`config.mk`:
```
export PLATFORM = ihp-sg13g2
export DESIGN_NAME = gpio_axil_slave
export DESIGN_NICKNAME = d
export VERILOG_FILES = /design/src/rtl/gpio_axil_slave.sv
export SDC_FILE = /design/constraint.sdc
export NUM_CORES = 1
export LEC_CHECK = 0
export ABC_AREA = 1
export BUFFER_PORTS_ARGS = -buffer_cell sg13g2_buf_4
export CAP_MARGIN = 0
export CORE_UTILIZATION = 35
export CTS_CLUSTER_DIAMETER = 80
export DETAILED_ROUTE_END_ITERATION = 8
export SYNTH_ARGS = -nofsm -noshare
export SYNTH_HDL_FRONTEND = slang
export SYNTH_SLANG_ARGS = --single-unit
export TNS_END_PERCENT = 50
```
`constraint.sdc`:
```
create_clock -name ap_clk -period 2 [get_ports ap_clk]
set_clock_uncertainty 0.2 [all_clocks]
set_input_delay 0.1 -clock ap_clk [delete_from_list [all_inputs] [get_ports ap_clk]]
set_output_delay 0.1 -clock ap_clk [all_outputs]
set_load 0.02 [all_outputs]
```
`src/rtl/gpio_axil_slave.sv`:
```
// AXI4-Lite GPIO slave: DATA/TRI registers plus atomic SET/CLR views of the output register,
// with a multi-stage synchroniser on the GPIO input pins.
module gpio_axil_slave #(
   parameter int          WIDTH       = 32,
   parameter int          ADDR_W      = 4,
   parameter logic [31:0] RESET_O     = 32'h0000_0000,
   parameter logic [31:0] RESET_T     = 32'hFFFF_FFFF,
   parameter int          SYNC_STAGES = 2
) (
   input  logic                  ap_clk,
   input  logic                  ap_rst_n,
   input  logic [ADDR_W-1:0]     s_axi_awaddr,
   input  logic                  s_axi_awvalid,
   output logic                  s_axi_awready,
   input  logic [WIDTH-1:0]      s_axi_wdata,
   input  logic [WIDTH/8-1:0]    s_axi_wstrb,
   input  logic                  s_axi_wvalid,
   output logic                  s_axi_wready,
   output logic [1:0]            s_axi_bresp,
   output logic                  s_axi_bvalid,
   input  logic                  s_axi_bready,
   input  logic [ADDR_W-1:0]     s_axi_araddr,
   input  logic                  s_axi_arvalid,
   output logic                  s_axi_arready,
   output logic [WIDTH-1:0]      s_axi_rdata,
   output logic [1:0]            s_axi_rresp,
   output logic                  s_axi_rvalid,
   input  logic                  s_axi_rready,
   output logic [WIDTH-1:0]      gpio_o,
   output logic [WIDTH-1:0]      gpio_t,
   input  logic [WIDTH-1:0]      gpio_i
);

   function automatic logic [WIDTH-1:0] strb_mask(input logic [WIDTH/8-1:0] strb);
      strb_mask = {WIDTH{1'b0}};
      for (int n = 0; n < WIDTH/8; n++) begin
         strb_mask[8*n +: 8] = {8{strb[n]}};
      end
   endfunction

   logic [WIDTH-1:0]                  r_o;
   logic [WIDTH-1:0]                  r_t;
   logic [SYNC_STAGES-1:0][WIDTH-1:0] r_sync;
   logic                              r_bvalid;
   logic [1:0]                        r_bresp;
   logic                              r_rvalid;
   logic [1:0]                        r_rresp;
   logic [WIDTH-1:0]                  r_rdata;

   logic             w_wr_acc;
   logic             w_rd_acc;
   logic             w_aw_err;
   logic             w_ar_err;
   logic [WIDTH-1:0] w_bits;
   logic [WIDTH-1:0] w_o_nxt;
   logic [WIDTH-1:0] w_t_nxt;
   logic [WIDTH-1:0] w_rdata_nxt;
   logic             w_unused;

   assign w_wr_acc = s_axi_awvalid & s_axi_wvalid & ~r_bvalid;
   assign w_rd_acc = s_axi_arvalid & ~r_rvalid;
   // Bits above the 16-byte window only exist when ADDR_W > 4; they flag an unmapped access.
   assign w_aw_err = (s_axi_awaddr >> 3'd4) != {ADDR_W{1'b0}};
   assign w_ar_err = (s_axi_araddr >> 3'd4) != {ADDR_W{1'b0}};
   assign w_bits   = s_axi_wdata & strb_mask(s_axi_wstrb);
   assign w_unused = ^{s_axi_awaddr[1:0], s_axi_araddr[1:0]};

   // Next values of the output and tri-state registers for an accepted write.
   always_comb begin
      w_o_nxt = r_o;
      w_t_nxt = r_t;
      if (w_wr_acc && !w_aw_err) begin
         case (s_axi_awaddr[3:2])
            2'd0:    w_o_nxt = (r_o & ~strb_mask(s_axi_wstrb)) | w_bits;
            2'd1:    w_t_nxt = (r_t & ~strb_mask(s_axi_wstrb)) | w_bits;
            2'd2:    w_o_nxt = r_o | w_bits;
            2'd3:    w_o_nxt = r_o & ~w_bits;
            default: w_o_nxt = r_o;
         endcase
      end else begin
         w_o_nxt = r_o;
         w_t_nxt = r_t;
      end
   end

   // Read mux; sees pre-write register values when a write lands on the same edge.
   always_comb begin
      w_rdata_nxt = {WIDTH{1'b0}};
      if (w_ar_err) begin
         w_rdata_nxt = {WIDTH{1'b0}};
      end else begin
         case (s_axi_araddr[3:2])
            2'd0:    w_rdata_nxt = r_sync[SYNC_STAGES-1];
            2'd1:    w_rdata_nxt = r_t;
            default: w_rdata_nxt = {WIDTH{1'b0}};
         endcase
      end
   end

   // GPIO registers and input synchroniser.
   always_ff @(posedge ap_clk or negedge ap_rst_n) begin
      if (!ap_rst_n) begin
         r_o    <= RESET_O[WIDTH-1:0];
         r_t    <= RESET_T[WIDTH-1:0];
         r_sync <= {(SYNC_STAGES*WIDTH){1'b0}};
      end else begin
         r_o    <= w_o_nxt;
         r_t    <= w_t_nxt;
         r_sync <= {r_sync[SYNC_STAGES-2:0], gpio_i};
      end
   end

   // Write response channel.
   always_ff @(posedge ap_clk or negedge ap_rst_n) begin
      if (!ap_rst_n) begin
         r_bvalid <= 1'b0;
         r_bresp  <= 2'b00;
      end else if (w_wr_acc) begin
         r_bvalid <= 1'b1;
         r_bresp  <= w_aw_err ? 2'b10 : 2'b00;
      end else if (r_bvalid && s_axi_bready) begin
         r_bvalid <= 1'b0;
      end else begin
         r_bvalid <= r_bvalid;
      end
   end

   // Read data channel; rdata/rresp held until the handshake.
   always_ff @(posedge ap_clk or negedge ap_rst_n) begin
      if (!ap_rst_n) begin
         r_rvalid <= 1'b0;
         r_rresp  <= 2'b00;
         r_rdata  <= {WIDTH{1'b0}};
      end else if (w_rd_acc) begin
         r_rvalid <= 1'b1;
         r_rresp  <= w_ar_err ? 2'b10 : 2'b00;
         r_rdata  <= w_rdata_nxt;
      end else if (r_rvalid && s_axi_rready) begin
         r_rvalid <= 1'b0;
      end else begin
         r_rvalid <= r_rvalid;
      end
   end

   assign s_axi_awready = w_wr_acc;
   assign s_axi_wready  = w_wr_acc;
   assign s_axi_bvalid  = r_bvalid;
   assign s_axi_bresp   = r_bresp;
   assign s_axi_arready = ~r_rvalid;
   assign s_axi_rvalid  = r_rvalid;
   assign s_axi_rresp   = r_rresp;
   assign s_axi_rdata   = r_rdata;
   assign gpio_o        = r_o;
   assign gpio_t        = r_t;

endmodule

```
# [After elaboration in Yosys (flattened, before gate mapping)]
# Index checks and enable logic that the tools add are counted.
[word_totals] regBits=162 inputBits=83 wordCells=40
[op_classes] eq_ne=4 n_mux=6 bitwise=14 reduce_logical=9
[ops] cell="AND 32 bit" count=4
[ops] cell="bitwise OR 32 bit" count=3
[ops] cell="one-hot mux 32 bit (3 select lines)" count=1
[ops] cell="NOT 32 bit" count=2
[ops] cell="one-hot mux 32 bit (2 select lines)" count=1
[ops] cell="== test 2 x 1 -> 1 bit, second input constant" count=2
[ops] cell="== test 2 bit, second input constant" count=2
[ops] cell="logical NOT 2 bit" count=2
[ops] cell="two-way mux 1 bit" count=4
[ops] cell="AND reduction 2 bit" count=2
[ops] cell="nonzero test 2 bit" count=2
[ops] cell="AND 1 bit" count=3
[ops] cell="nonzero test 3 bit" count=1
[ops] cell="logical AND 1 bit" count=2
[ops] cell="NOT 1 bit" count=2

# [Longest topological paths before layout]
# Gate-level depths: netlist of the first run.
[logic_depth] ltp_word=4 ltp_mapped=9 depth_no_buf=6

# [Worst setup path before layout of the first run]
# OpenSTA, ideal clock, no wires.
[synth_path] path_type="register to register" startpoint="register r_bvalid (netlist: s_axi_bvalid)" endpoint="register r_o[1] (netlist: gpio_o[1])" t_arrival_ns=0.690 setup_slack_ns=0.993 stages_incl_launch_ff=8 n_path_buf=2 period_less_slack_ns=1.007 path_cell_list="dfrbpq_1 > nor2_2 > nand2b_2 > buf_16 > inv_16 > buf_16 > nand2_2 > nand2_2"
[synth_via] elab_chain_cells=3
[synth_rtl] element="start, declared" line_no="44" source="logic r_bvalid;"
[synth_rtl] element="start signal, assigned" line_no="124" source="r_bvalid <= r_bvalid;"
[synth_rtl] element="NOT 1 bit" line_no="60" source="assign w_wr_acc = s_axi_awvalid & s_axi_wvalid & ~r_bvalid;"
[synth_rtl] element="AND 1 bit" line_no="60"
[synth_rtl] element="AND reduction 2 bit (no line)"
[synth_rtl] element="end signal, assigned" line_no="103" source="r_o <= RESET_O[WIDTH-1:0];"
[synth_rtl] element="end signal, assigned" line_no="107" source="r_o <= w_o_nxt;"
[synth_rtl] element="end, declared" line_no="41" source="logic [WIDTH-1:0] r_o;"
# Every way passes these cells.
# A chain may end at the register's enable or synchronous reset.

# [Worst setup path after layout of the first run]
[layout_path] startpoint="input port s_axi_awvalid" endpoint="register r_t[26] (netlist: gpio_t[26])"
[layout_via] elab_chain_cells=3
[layout_rtl] element="start, declared" line_no="13" source="input logic s_axi_awvalid,"
[layout_rtl] element="AND 1 bit (2 in a row)" line_no="60"
[layout_rtl] element="AND reduction 2 bit (no line)"
[layout_rtl] element="end signal, assigned" line_no="104" source="r_t <= RESET_T[WIDTH-1:0];"
[layout_rtl] element="end signal, assigned" line_no="108" source="r_t <= w_t_nxt;"
[layout_rtl] element="end, declared" line_no="42" source="logic [WIDTH-1:0] r_t;"
# Every way passes these cells.

==> metrics.txt, run 1 <==
status=complete, but fails checks; failing checks=max-fanout violations; Power Density=530.2 mW/mm^2; critical path depth=10; Wirelength per Cell=26.72 um; Hold Vio Cnt, Final=0; hold path depth=0; Layout Area Growth over Synthesis=49.58%; die area=0.05281 mm^2; post-synth cell types=21; Max stage delay cell, worst path=dlygate4sd3_1; CP top delay family=buffers and inverters; Post-Route WL=31,480 um; top cell type's share of synthesized area=59.75%; most frequent CP cell=dlygate4sd3_1; Tapcell Cnt=0; Synth Instances=747; Antenna Nets Post-Route=0; FF-to-FF Start=s_axi_rvalid$_DFFE_PN0P_; Netlist Area Pre-Place=0.01328 mm^2; flop2flop setup slack=380 ps; largest net degree at the start of global routing=17; setup TNS=0 ps; DIE HEIGHT=229.8 um; CP startpoint=s_axi_awvalid; Ant. Diodes=0; crit-path max FO=8; Max Fclk=514.9 MHz; Setup CP Type=in2reg; Synth area leader=dfrbpq_1; Placement Cell Area=0.01575 mm^2; Ports=188; unrepaired setup endpoints after global routing=no; cell row count=51; count of input and output buffers=179; CTS tree=done; Initial Utilization=35.44%; worst reg2reg path endpoint=s_axi_rdata[29]$_DFFE_PN0P_; worst-margin pin slew=497.5 ps; cts bufs inserted=49; Post-Layout Cell Count=1,178; overall routing resource usage=7.931%; clk root buf=buf_8; total number of yosys warnings=1; design area=0.01987 mm^2; pins over their fanout limit=1; critical path, cell by cell=dlygate4sd3_1, buf_4, nand2_2, dlygate4sd3_1, nor2_2, buf_1, buf_1, nand4_1, dlygate4sd3_1, nand2_1; post-DP HPWL=22,260 um; final hold slack=0.6972 ps; Final min period=1942 ps; syn_area_per_cell=17.78 um^2; global-route wire length before repair=47,380 um; DRT iter0 DRCs=397; Inst Count DP=968; Clock Latency Late Sink=360 ps; delay of the slowest critical-path stage=440 ps; GRT overflow=0; core box area=0.03748 mm^2; via count=6,450; H-tree depth=5; crit path buf inv count=6; Worst Hold Class=reg2reg; clk slew on worst S/H paths=30 ps; Startpoint Class=input pin; Max Buffers Root-to-Sink=3; postcts setup bufs=0; Worst Path Required=2050 ps; max cap viols=0; depth of the most critical reg-to-reg path=7; power consumption=10,530 uW; gpl congestion=0.4972; CP endpoint kind=flop; fin nets=1,261; Setup Viol. Count Final=0; Synth Register Bits=162; Slew HR=80.16%; Die Wd=229.8 um; Critical Path Sink=gpio_t[26]$_DFFE_PN1P_; synth top area cells=dfrbpq_1 60%, nand2_1 8.9%, nand2_2 8.2%; first drt pass iteration count=4; post-synthesis sequential area ratio=59.75%; fin crit share=97.10%; vias in the first global route=6,732; initial antenna violation count=0; post-DR vias/cell=5.475; VDD IR-drop max=7.942 mV; max-slew violations=0; CP arrival=1990 ps; CTS Sinks=162; leakage=1.302 uW; layout cell share with drive strength beyond 1=29.37%; residual DRC count=0
-- layout make-up --
cell class	count	area, um^2
Tie cell	4	29.03
Clock buffer	49	1504
Sequential cell	162	7936
Clock inverter	2	10.89
Multi-Input combinational cell	435	3959
Timing Repair Buffer	426	5851
Inverter	100	578.8
Fill cell	1968	17610
-- synth_stat cells, drive strengths merged --
master / count
inv: 100
buf: 49
nor2b: 1
a22oi: 32
nand2: 263
nand3: 36
nand2b: 34
dfrbpq: 162
nand4: 32
tielo: 1
o21ai: 2
a21oi: 32
nor2: 3
-- how the worst min path moves through the flow --
stage | startpoint | end | slack [ps]
after floorplan | gpio_i[0] | r_sync[0]$_DFF_PN0_ | -70
after global placement | r_sync[24]$_DFF_PN0_ | r_sync[56]$_DFF_PN0_ | -20
after detailed placement | r_sync[1]$_DFF_PN0_ | r_sync[33]$_DFF_PN0_ | -20
after CTS | r_sync[21]$_DFF_PN0_ | r_sync[53]$_DFF_PN0_ | 2
after global routing | r_sync[21]$_DFF_PN0_ | r_sync[53]$_DFF_PN0_ | 7
final | r_sync[21]$_DFF_PN0_ | r_sync[53]$_DFF_PN0_ | 0.7
-- layer usage --
layer	up-vias	routed length (um)	global-route usage (%)	share of wire [%]
Metal1	3338	-	-	-
Metal2	2960	17280	20.48	55
Metal3	152	12980	11.87	41
Metal4	0	1216	0.2649	3.9
Metal5	-	0	0	0
-- sequential cells by signal (all words and copies together), names as in the netlist --
register,cells
s_axi_bvalid,1
gpio_o,32
s_axi_rdata,32
r_sync,64
s_axi_rvalid,1
gpio_t,32
-- through the flow --
| stage | utilization [%] | setup slack, ps |
|---|---|---|
| finish | 53.02 | 58.02 |
| global route | 53.02 | 8.077 |
| CTS | 52.78 | 69.23 |
| detailed placement | 42.03 | 452.8 |
| global placement | 42.03 | 463.9 |
| floorplan | - | 993.0 |
-- cell usage in the layout, fill, tap and decap left out, types with 33 or more instances in the layout --
cell type / count
dlygate4sd3_1: 159
dfrbpq_1: 162
nand2_1: 163
buf_8: 33
inv_1: 98
nand2b_1: 33
buf_1: 78
nand2_2: 100
nand3_1: 36
buf_4: 179
-- where the power goes --
group          switching, uW  total [uW]  internal [uW]
combinational            926        1850            929
clock                   1090        3470           2370
sequential               215        5210           4990
total                   2240       10500           8300
-- cells by family after synthesis --
family	share of synthesized area, %
flops	59.75
simple gates	24.86
other cells	0.05464
compound gates	4.936
buf+inv	10.40
-- what timing repair did --
item                                   CTS  global route
resized for setup                        0             4
setup endpoints to repair                0            10
hold buffers                           154             5
endpoints found under the hold margin  155             5
No activity file was read; power rests on OpenSTA's default activity.
==> run 2: changes to the inputs <==
- clock period: 2 -> 1.7 ns (I/O delays scaled with it)
==> run 2 against run 1 <==
The run ends with negative hold slack, max-fanout violations unresolved. Register-to-register slack lost 310 ps. Die area unchanged. Power up 18%. Worst setup slack gained 11 ps. Core utilization is 0.26 points higher. Global-route usage down 0.18 points. Flip-flop and latch count stayed put. Sequential share of layout area shrank 0.19 points. Critical endpoint is now gpio_t[10]$_DFFE_PN1P_.
==> metrics.txt, run 2 (synthesized netlist as in run 1, its figures left out) <==
status=complete, but fails checks (unchanged); failing checks=negative hold slack, max-fanout violations (was max-fanout violations); CP arrival=1680 ps (was 1990 ps); residual DRC count=0 (unchanged); overall routing resource usage=7.754% (was 7.931%); postcts setup bufs=0 (unchanged); flop2flop setup slack=70 ps (was 380 ps); VDD IR-drop max=11.21 mV (was 7.942 mV); setup TNS=0 ps (unchanged); via count=6,390 (was 6,450); Metal2 Wirelength=17,350 um (was 17,280 um); core box area=0.03748 mm^2 (unchanged); leakage=1.292 uW (was 1.302 uW); clk slew on worst S/H paths=30 ps (about the same); CP endpoint kind=flop (unchanged); Biggest register=r_sync (unchanged); fin nets=1,265 (was 1,261); Worst Path Required=1750 ps (was 2050 ps); Wirelength per Cell=26.36 um (was 26.72 um); depth of the most critical reg-to-reg path=6 (was 7); top routing layer used=Metal4 (unchanged); GRT overflow=0 (unchanged); critical path, cell by cell=nor2_2, buf_1, buf_1, nand4_1, dlygate4sd3_1, nand2_1 (was dlygate4sd3_1, buf_4, nand2_2, dlygate4sd3_1, nor2_2, buf_1, buf_1, nand4_1, dlygate4sd3_1, nand2_1); DR WL Metal3=12,760 um (was 12,980 um); fin crit share=95.92%; Tapcell Cnt=0 (unchanged); Die Wd=229.8 um (unchanged); commonest non-fill, non-tap cells in the layout=181 x buf_4, 164 x dlygate4sd3_1, 163 x nand2_1, 162 x dfrbpq_1, 100 x nand2_2 (was 179 x buf_4, 163 x nand2_1, 162 x dfrbpq_1, 159 x dlygate4sd3_1, 100 x nand2_2); FF-to-FF Start=s_axi_bvalid$_DFFE_PN0P_ (was s_axi_rvalid$_DFFE_PN0P_); Ports=188 (unchanged); DRT iter0 DRCs=343 (was 397); global-route wire length before repair=46,700 um (was 47,380 um); Slew HR=81.09% (was 80.16%); Hold Vio Cnt, Final=2 (was 0); max cap viols=0 (unchanged); Inst Count DP=967 (was 968); unrepaired setup endpoints after global routing=no (unchanged); Setup CP Type=reg2reg (was in2reg); Clock Latency Late Sink=370 ps (was 360 ps); final hold slack=-2.704 ps (was 0.6972 ps); pins over their fanout limit=1 (unchanged); Startpoint Class=flop (was input pin); CTS resizes=0 (unchanged); most common cell after layout, fill and taps aside=buf_4 (unchanged); worst reg2reg path endpoint=gpio_t[10]$_DFFE_PN1P_ (was s_axi_rdata[29]$_DFFE_PN0P_); DIE HEIGHT=229.8 um (unchanged); Final min period=1631 ps; Reg area=0.007936 mm^2 (unchanged); Post-Layout Cell Count=1,182 (was 1,178); Worst Hold Class=reg2reg (unchanged); Max Fclk=613.3 MHz; delay of the slowest critical-path stage=410 ps (was 440 ps); max-slew violations=0 (unchanged); CTS tree=done (unchanged); Layout Area Growth over Synthesis=50.31% (was 49.58%); crit-path max FO=8 (unchanged); most frequent CP cell=buf_1 (was dlygate4sd3_1); filler instances=2,007 (was 1,968); Post-Route WL=31,160 um (was 31,480 um); hold path start=r_sync[20]$_DFF_PN0_ (was r_sync[21]$_DFF_PN0_); largest net degree at the start of global routing=17 (unchanged); Setup Viol. Count Final=0 (unchanged); Ant. Diodes=0 (unchanged); Hold EP=r_sync[52]$_DFF_PN0_ (was r_sync[53]$_DFF_PN0_); cts bufs inserted=49 (unchanged); CTS Sinks=162 (unchanged); count of input and output buffers=179 (unchanged); gpl congestion=0.4992 (was 0.4972); Antenna Nets Post-Route=0 (unchanged); Max stage delay cell, worst path=dlygate4sd3_1 (unchanged); post-DR vias/cell=5.406 (was 5.475); H-tree depth=5 (unchanged); post-DP HPWL=22,250 um (was 22,260 um); cell row count=51 (unchanged); Power Density=620.3 mW/mm^2 (was 530.2 mW/mm^2); Max Buffers Root-to-Sink=3 (unchanged); area of the multi-input gates=0.003959 mm^2 (unchanged); first drt pass iteration count=4 (unchanged); vias in the first global route=6,718 (was 6,732); Initial Utilization=35.44% (unchanged); layout cell share with drive strength beyond 1=29.10% (was 29.37%); initial antenna violation count=0 (unchanged); clk root buf=buf_8 (unchanged); hold path depth=0 (unchanged); Largest register FFs=64 (unchanged); worst-margin pin slew=474.3 ps (was 497.5 ps); Metal4 wire length=1053 um (was 1216 um); die area=0.05281 mm^2 (unchanged)
run 2: changes by cell type in the layout (fill, tap and decap cells not counted), sizes merged:
cell	change
dlygate4sd3	+5
buf	-1
run 2: report_power, final:
| part | switching [uW] | internal, uW | total [uW] |
|---|---|---|---|
| Sequential | 254 | 5880 | 6130 |
| Combinational | 1080 | 1100 | 2180 |
| Clock | 1280 | 2790 | 4070 |
run 2: final cells by class:
class / instances / share of cell area, %
sequential: 162 / 39.75
timing repair buffer: 430 / 29.79
multi-input combinational: 435 / 19.83
clock buffer: 49 / 7.534
inverter: 100 / 2.899
tie: 4 / 0.1454
clock inverter: 2 / 0.05453
run 2: worst max path at each step:
stage	from	to	depth (start not counted)
after CTS	s_axi_araddr[3]	s_axi_rdata[20]$_DFFE_PN0P_	7
after global placement	s_axi_awaddr[2]	gpio_o[3]$_DFFE_PN0P_	8
after floorplan	s_axi_bvalid$_DFFE_PN0P_	gpio_o[1]$_DFFE_PN0P_	7
after global routing	s_axi_bvalid$_DFFE_PN0P_	gpio_t[10]$_DFFE_PN1P_	6
final	s_axi_bvalid$_DFFE_PN0P_	gpio_t[10]$_DFFE_PN1P_	6
after detailed placement	s_axi_bvalid$_DFFE_PN0P_	gpio_o[5]$_DFFE_PN0P_	6
run 2: what timing repair did:
item | CTS | global route
endpoints found under the setup margin | 0 | 2
hold buffers | 163 | 2
endpoints found under the hold margin | 188 | 2
run 2: per-stage QoR:
step	util, %	hold WS [ps]	setup WS (ps)	area, um^2	power, uW
after detailed placement	42.09	-23.16	266.0	15770	8136
final	53.28	-2.704	69.36	19970	12390
after global placement	42.09	-22.62	282.7	15770	8110
after CTS	53.23	0.01410	59.93	19950	12430
after global routing	53.28	1.083	3.461	19970	12850
after floorplan	-	-82.77	693.0	13310	7087
run 2: critical path: cells and delay by family, from the launching register on:
family / cells / cell delay, ps
buffers and inverters: 3 / 780
AND/OR/NAND/NOR: 3 / 310
flip-flops: 1 / 230
run 2: layer usage:
layer | up-vias | global-route usage (%)
Metal1 | 3345 | -
Metal2 | 2922 | 20.07
Metal4 | 0 | 0.2070
Metal5 | - | 0
Metal3 | 123 | 11.60
==> run 3: changes to the inputs <==
--- a/constraint.sdc
+++ b/constraint.sdc
@@ -3,3 +3,3 @@
 set_input_delay 0.085 -clock ap_clk [delete_from_list [all_inputs] [get_ports ap_clk]]
 set_output_delay 0.085 -clock ap_clk [all_outputs]
-set_load 0.02 [all_outputs]
+set_load 0.1 [all_outputs]
==> run 3 against run 2 <==
The run still ends with negative hold slack, max-fanout violations unresolved. Register-to-register slack barely moved. Sequential power about the same. Highest routed layer unchanged. Cell area barely moved. Routed wire length is 1.5% higher.
==> metrics.txt, run 3 (synthesized netlist as in run 1, its figures left out) <==
Wirelength per Cell=26.71 um (was 26.36 um); cts bufs inserted=49 (unchanged); fin util=53.23% (was 53.28%); Setup CP Type=reg2reg (unchanged); Clock Latency Late Sink=360 ps (was 370 ps); GRT overflow=0 (unchanged); VDD IR-drop max=14.36 mV (was 11.21 mV); depth of the most critical reg-to-reg path=5 (was 6); unrepaired setup endpoints after global routing=yes (was no); delay of the slowest critical-path stage=410 ps (about the same); largest net degree at the start of global routing=17 (unchanged); critical path, cell by cell=nor2_2, nand4_1, dlygate4sd3_1, nand2_1, dlygate4sd3_1 (was nor2_2, buf_1, buf_1, nand4_1, dlygate4sd3_1, nand2_1); first drt pass iteration count=4 (unchanged); CP arrival=1670 ps (was 1680 ps); worst reg2reg path endpoint=gpio_t[27]$_DFFE_PN1P_ (was gpio_t[10]$_DFFE_PN1P_); Hold Vio Cnt, Final=1 (was 2); final hold slack=-0.7770 ps (was -2.704 ps); fin crit share=95.75% (was 95.92%); Max stage delay cell, worst path=dlygate4sd3_1 (unchanged); CP top delay family=buffers and inverters (unchanged); design area=0.01995 mm^2 (was 0.01997 mm^2); Layout Area Growth over Synthesis=50.17% (was 50.31%); Worst Path Required=1740 ps (was 1750 ps); Ant. Diodes=0 (unchanged); max-slew violations=0 (unchanged); crit path buf inv count=2 (was 3); max cap viols=0 (unchanged); clk root buf=buf_8 (unchanged); Max Buffers Root-to-Sink=3 (unchanged); clk slew on worst S/H paths=30 ps (about the same); Post-Route WL=31,620 um (was 31,160 um); Tapcell Cnt=0 (unchanged); Largest register FFs=64 (unchanged); status=complete, but fails checks (unchanged); Reg area=0.007936 mm^2 (unchanged); Final min period=1628 ps (was 1631 ps); failing checks=negative hold slack, max-fanout violations (unchanged); Ports=188 (unchanged); Max Fclk=614.4 MHz (was 613.3 MHz); Antenna Nets Post-Route=0 (unchanged); DR WL Metal3=12,760 um (about the same); Worst Hold Class=reg2reg (unchanged); via count=6,417 (was 6,390); most common cell after layout, fill and taps aside=buf_4 (unchanged); DIE HEIGHT=229.8 um (unchanged); final worst slack=72.32 ps (was 69.36 ps); core box area=0.03748 mm^2 (unchanged); flop2flop setup slack=70 ps (about the same); DRT iter0 DRCs=371 (was 343); global-route wire length before repair=47,940 um (was 46,700 um); initial antenna violation count=0 (unchanged); Startpoint Class=flop (unchanged); residual DRC count=0 (unchanged); CP endpoint kind=flop (unchanged); Placement Cell Area=0.01577 mm^2 (about the same); die area=0.05281 mm^2 (unchanged); gpl congestion=0.4988 (was 0.4992); Biggest register=r_sync (unchanged); layout cell share with drive strength beyond 1=29.39% (was 29.10%); Die Wd=229.8 um (unchanged); Setup Slack @ Placement=215.2 ps (was 266.0 ps); post-DP HPWL=22,330 um (was 22,250 um); Metal4 wire length=1043 um (was 1053 um); area of the multi-input gates=0.003959 mm^2 (unchanged); Power Density=703.3 mW/mm^2 (was 620.3 mW/mm^2); count of input and output buffers=179 (unchanged); commonest non-fill, non-tap cells in the layout=179 x buf_4, 163 x nand2_1, 162 x dfrbpq_1, 160 x dlygate4sd3_1, 100 x nand2_2 (was 181 x buf_4, 164 x dlygate4sd3_1, 163 x nand2_1, 162 x dfrbpq_1, 100 x nand2_2); Critical Path Sink=gpio_t[27]$_DFFE_PN1P_ (was gpio_t[10]$_DFFE_PN1P_); crit-path max FO=8 (unchanged); post-DR vias/cell=5.420 (was 5.406); H-tree depth=5 (unchanged); Metal2 Wirelength=17,820 um (was 17,350 um); CTS Sinks=162 (unchanged); most frequent CP cell=dlygate4sd3_1 (was buf_1); critical path depth=5 (was 6); leakage=1.298 uW (was 1.292 uW); CTS tree=done (unchanged); Initial Utilization=35.44% (unchanged); FF-to-FF Start=s_axi_bvalid$_DFFE_PN0P_ (unchanged); cell row count=51 (unchanged); overall routing resource usage=7.944% (was 7.754%); Setup Viol. Count Final=0 (unchanged); filler instances=1,978 (was 2,007); vias in the first global route=6,823 (was 6,718); CP startpoint=s_axi_bvalid$_DFFE_PN0P_ (unchanged); Slew HR=80.50% (was 81.09%); fin nets=1,267 (was 1,265); worst-margin pin slew=489.0 ps (was 474.3 ps); pins over their fanout limit=1 (unchanged)
-- run 3: what timing repair did --
| item | CTS | global route |
|---|---|---|
| setup endpoints to repair | 0 | 10 |
| hold buffers | 162 | 3 |
| endpoints found under the hold margin | 170 | 3 |
| setup buffers | 0 | 1 |
| gates resized for setup | 0 | 5 |
-- run 3: area by class of cell --
type / instances / area share [%]
clock inverters: 2 / 0.05458
multi-input cells: 435 / 19.85
clock buffers: 49 / 7.540
repair buffers: 432 / 29.73
tie cells: 4 / 0.1455
flip-flops and latches: 162 / 39.79
inverters: 100 / 2.902
-- run 3: through the flow --
stage	hold slack (ps)	TNS (ps)	std cells	total power, uW
5_1_grt	6.662	-15.43	1184	14480
4_1_cts	2.507	0	1182	14060
6_report	-0.7770	0	1184	14030
3_3_place_gp	-22.67	0	969	9712
3_5_place_dp	-22.28	0	969	9740
2_1_floorplan	-82.77	0	750	8660
-- run 3: worst reg2reg max path: stages (launching register included) --
cell	delay, ps
dfrbpq_1	210
nor2_2	160
nand4_1	110
dlygate4sd3_1	410
nand2_1	40
dlygate4sd3_1	370
-- run 3: per-layer routing --
layer / global-route usage (%) / share of wire (%) / vias up
Metal5: 0 / 0 / -
Metal2: 20.96 / 56 / 2943
Metal1: - / - / 3349
Metal4: 0.09934 / 3.3 / 0
Metal3: 11.66 / 40 / 125
-- run 3: power breakdown --
group          switching, uW  total, uW  internal [uW]
sequential               253       6130           5880
combinational           2660       3820           1160
clock                   1280       4070           2790
-- run 3: how the worst min path moves through the flow --
stage,slack [ps],endpoint,start,depth (start not counted)
2_1_floorplan,-80,r_sync[0]$_DFF_PN0_,gpio_i[0],0
3_3_place_gp,-20,r_sync[8]$_DFF_PN0_,gpio_i[8],1
3_5_place_dp,-20,r_sync[0]$_DFF_PN0_,gpio_i[0],1
4_1_cts,3,r_sync[54]$_DFF_PN0_,r_sync[22]$_DFF_PN0_,0
5_1_grt,7,r_sync[35]$_DFF_PN0_,r_sync[3]$_DFF_PN0_,0
6_report,-0.8,r_sync[35]$_DFF_PN0_,r_sync[3]$_DFF_PN0_,0
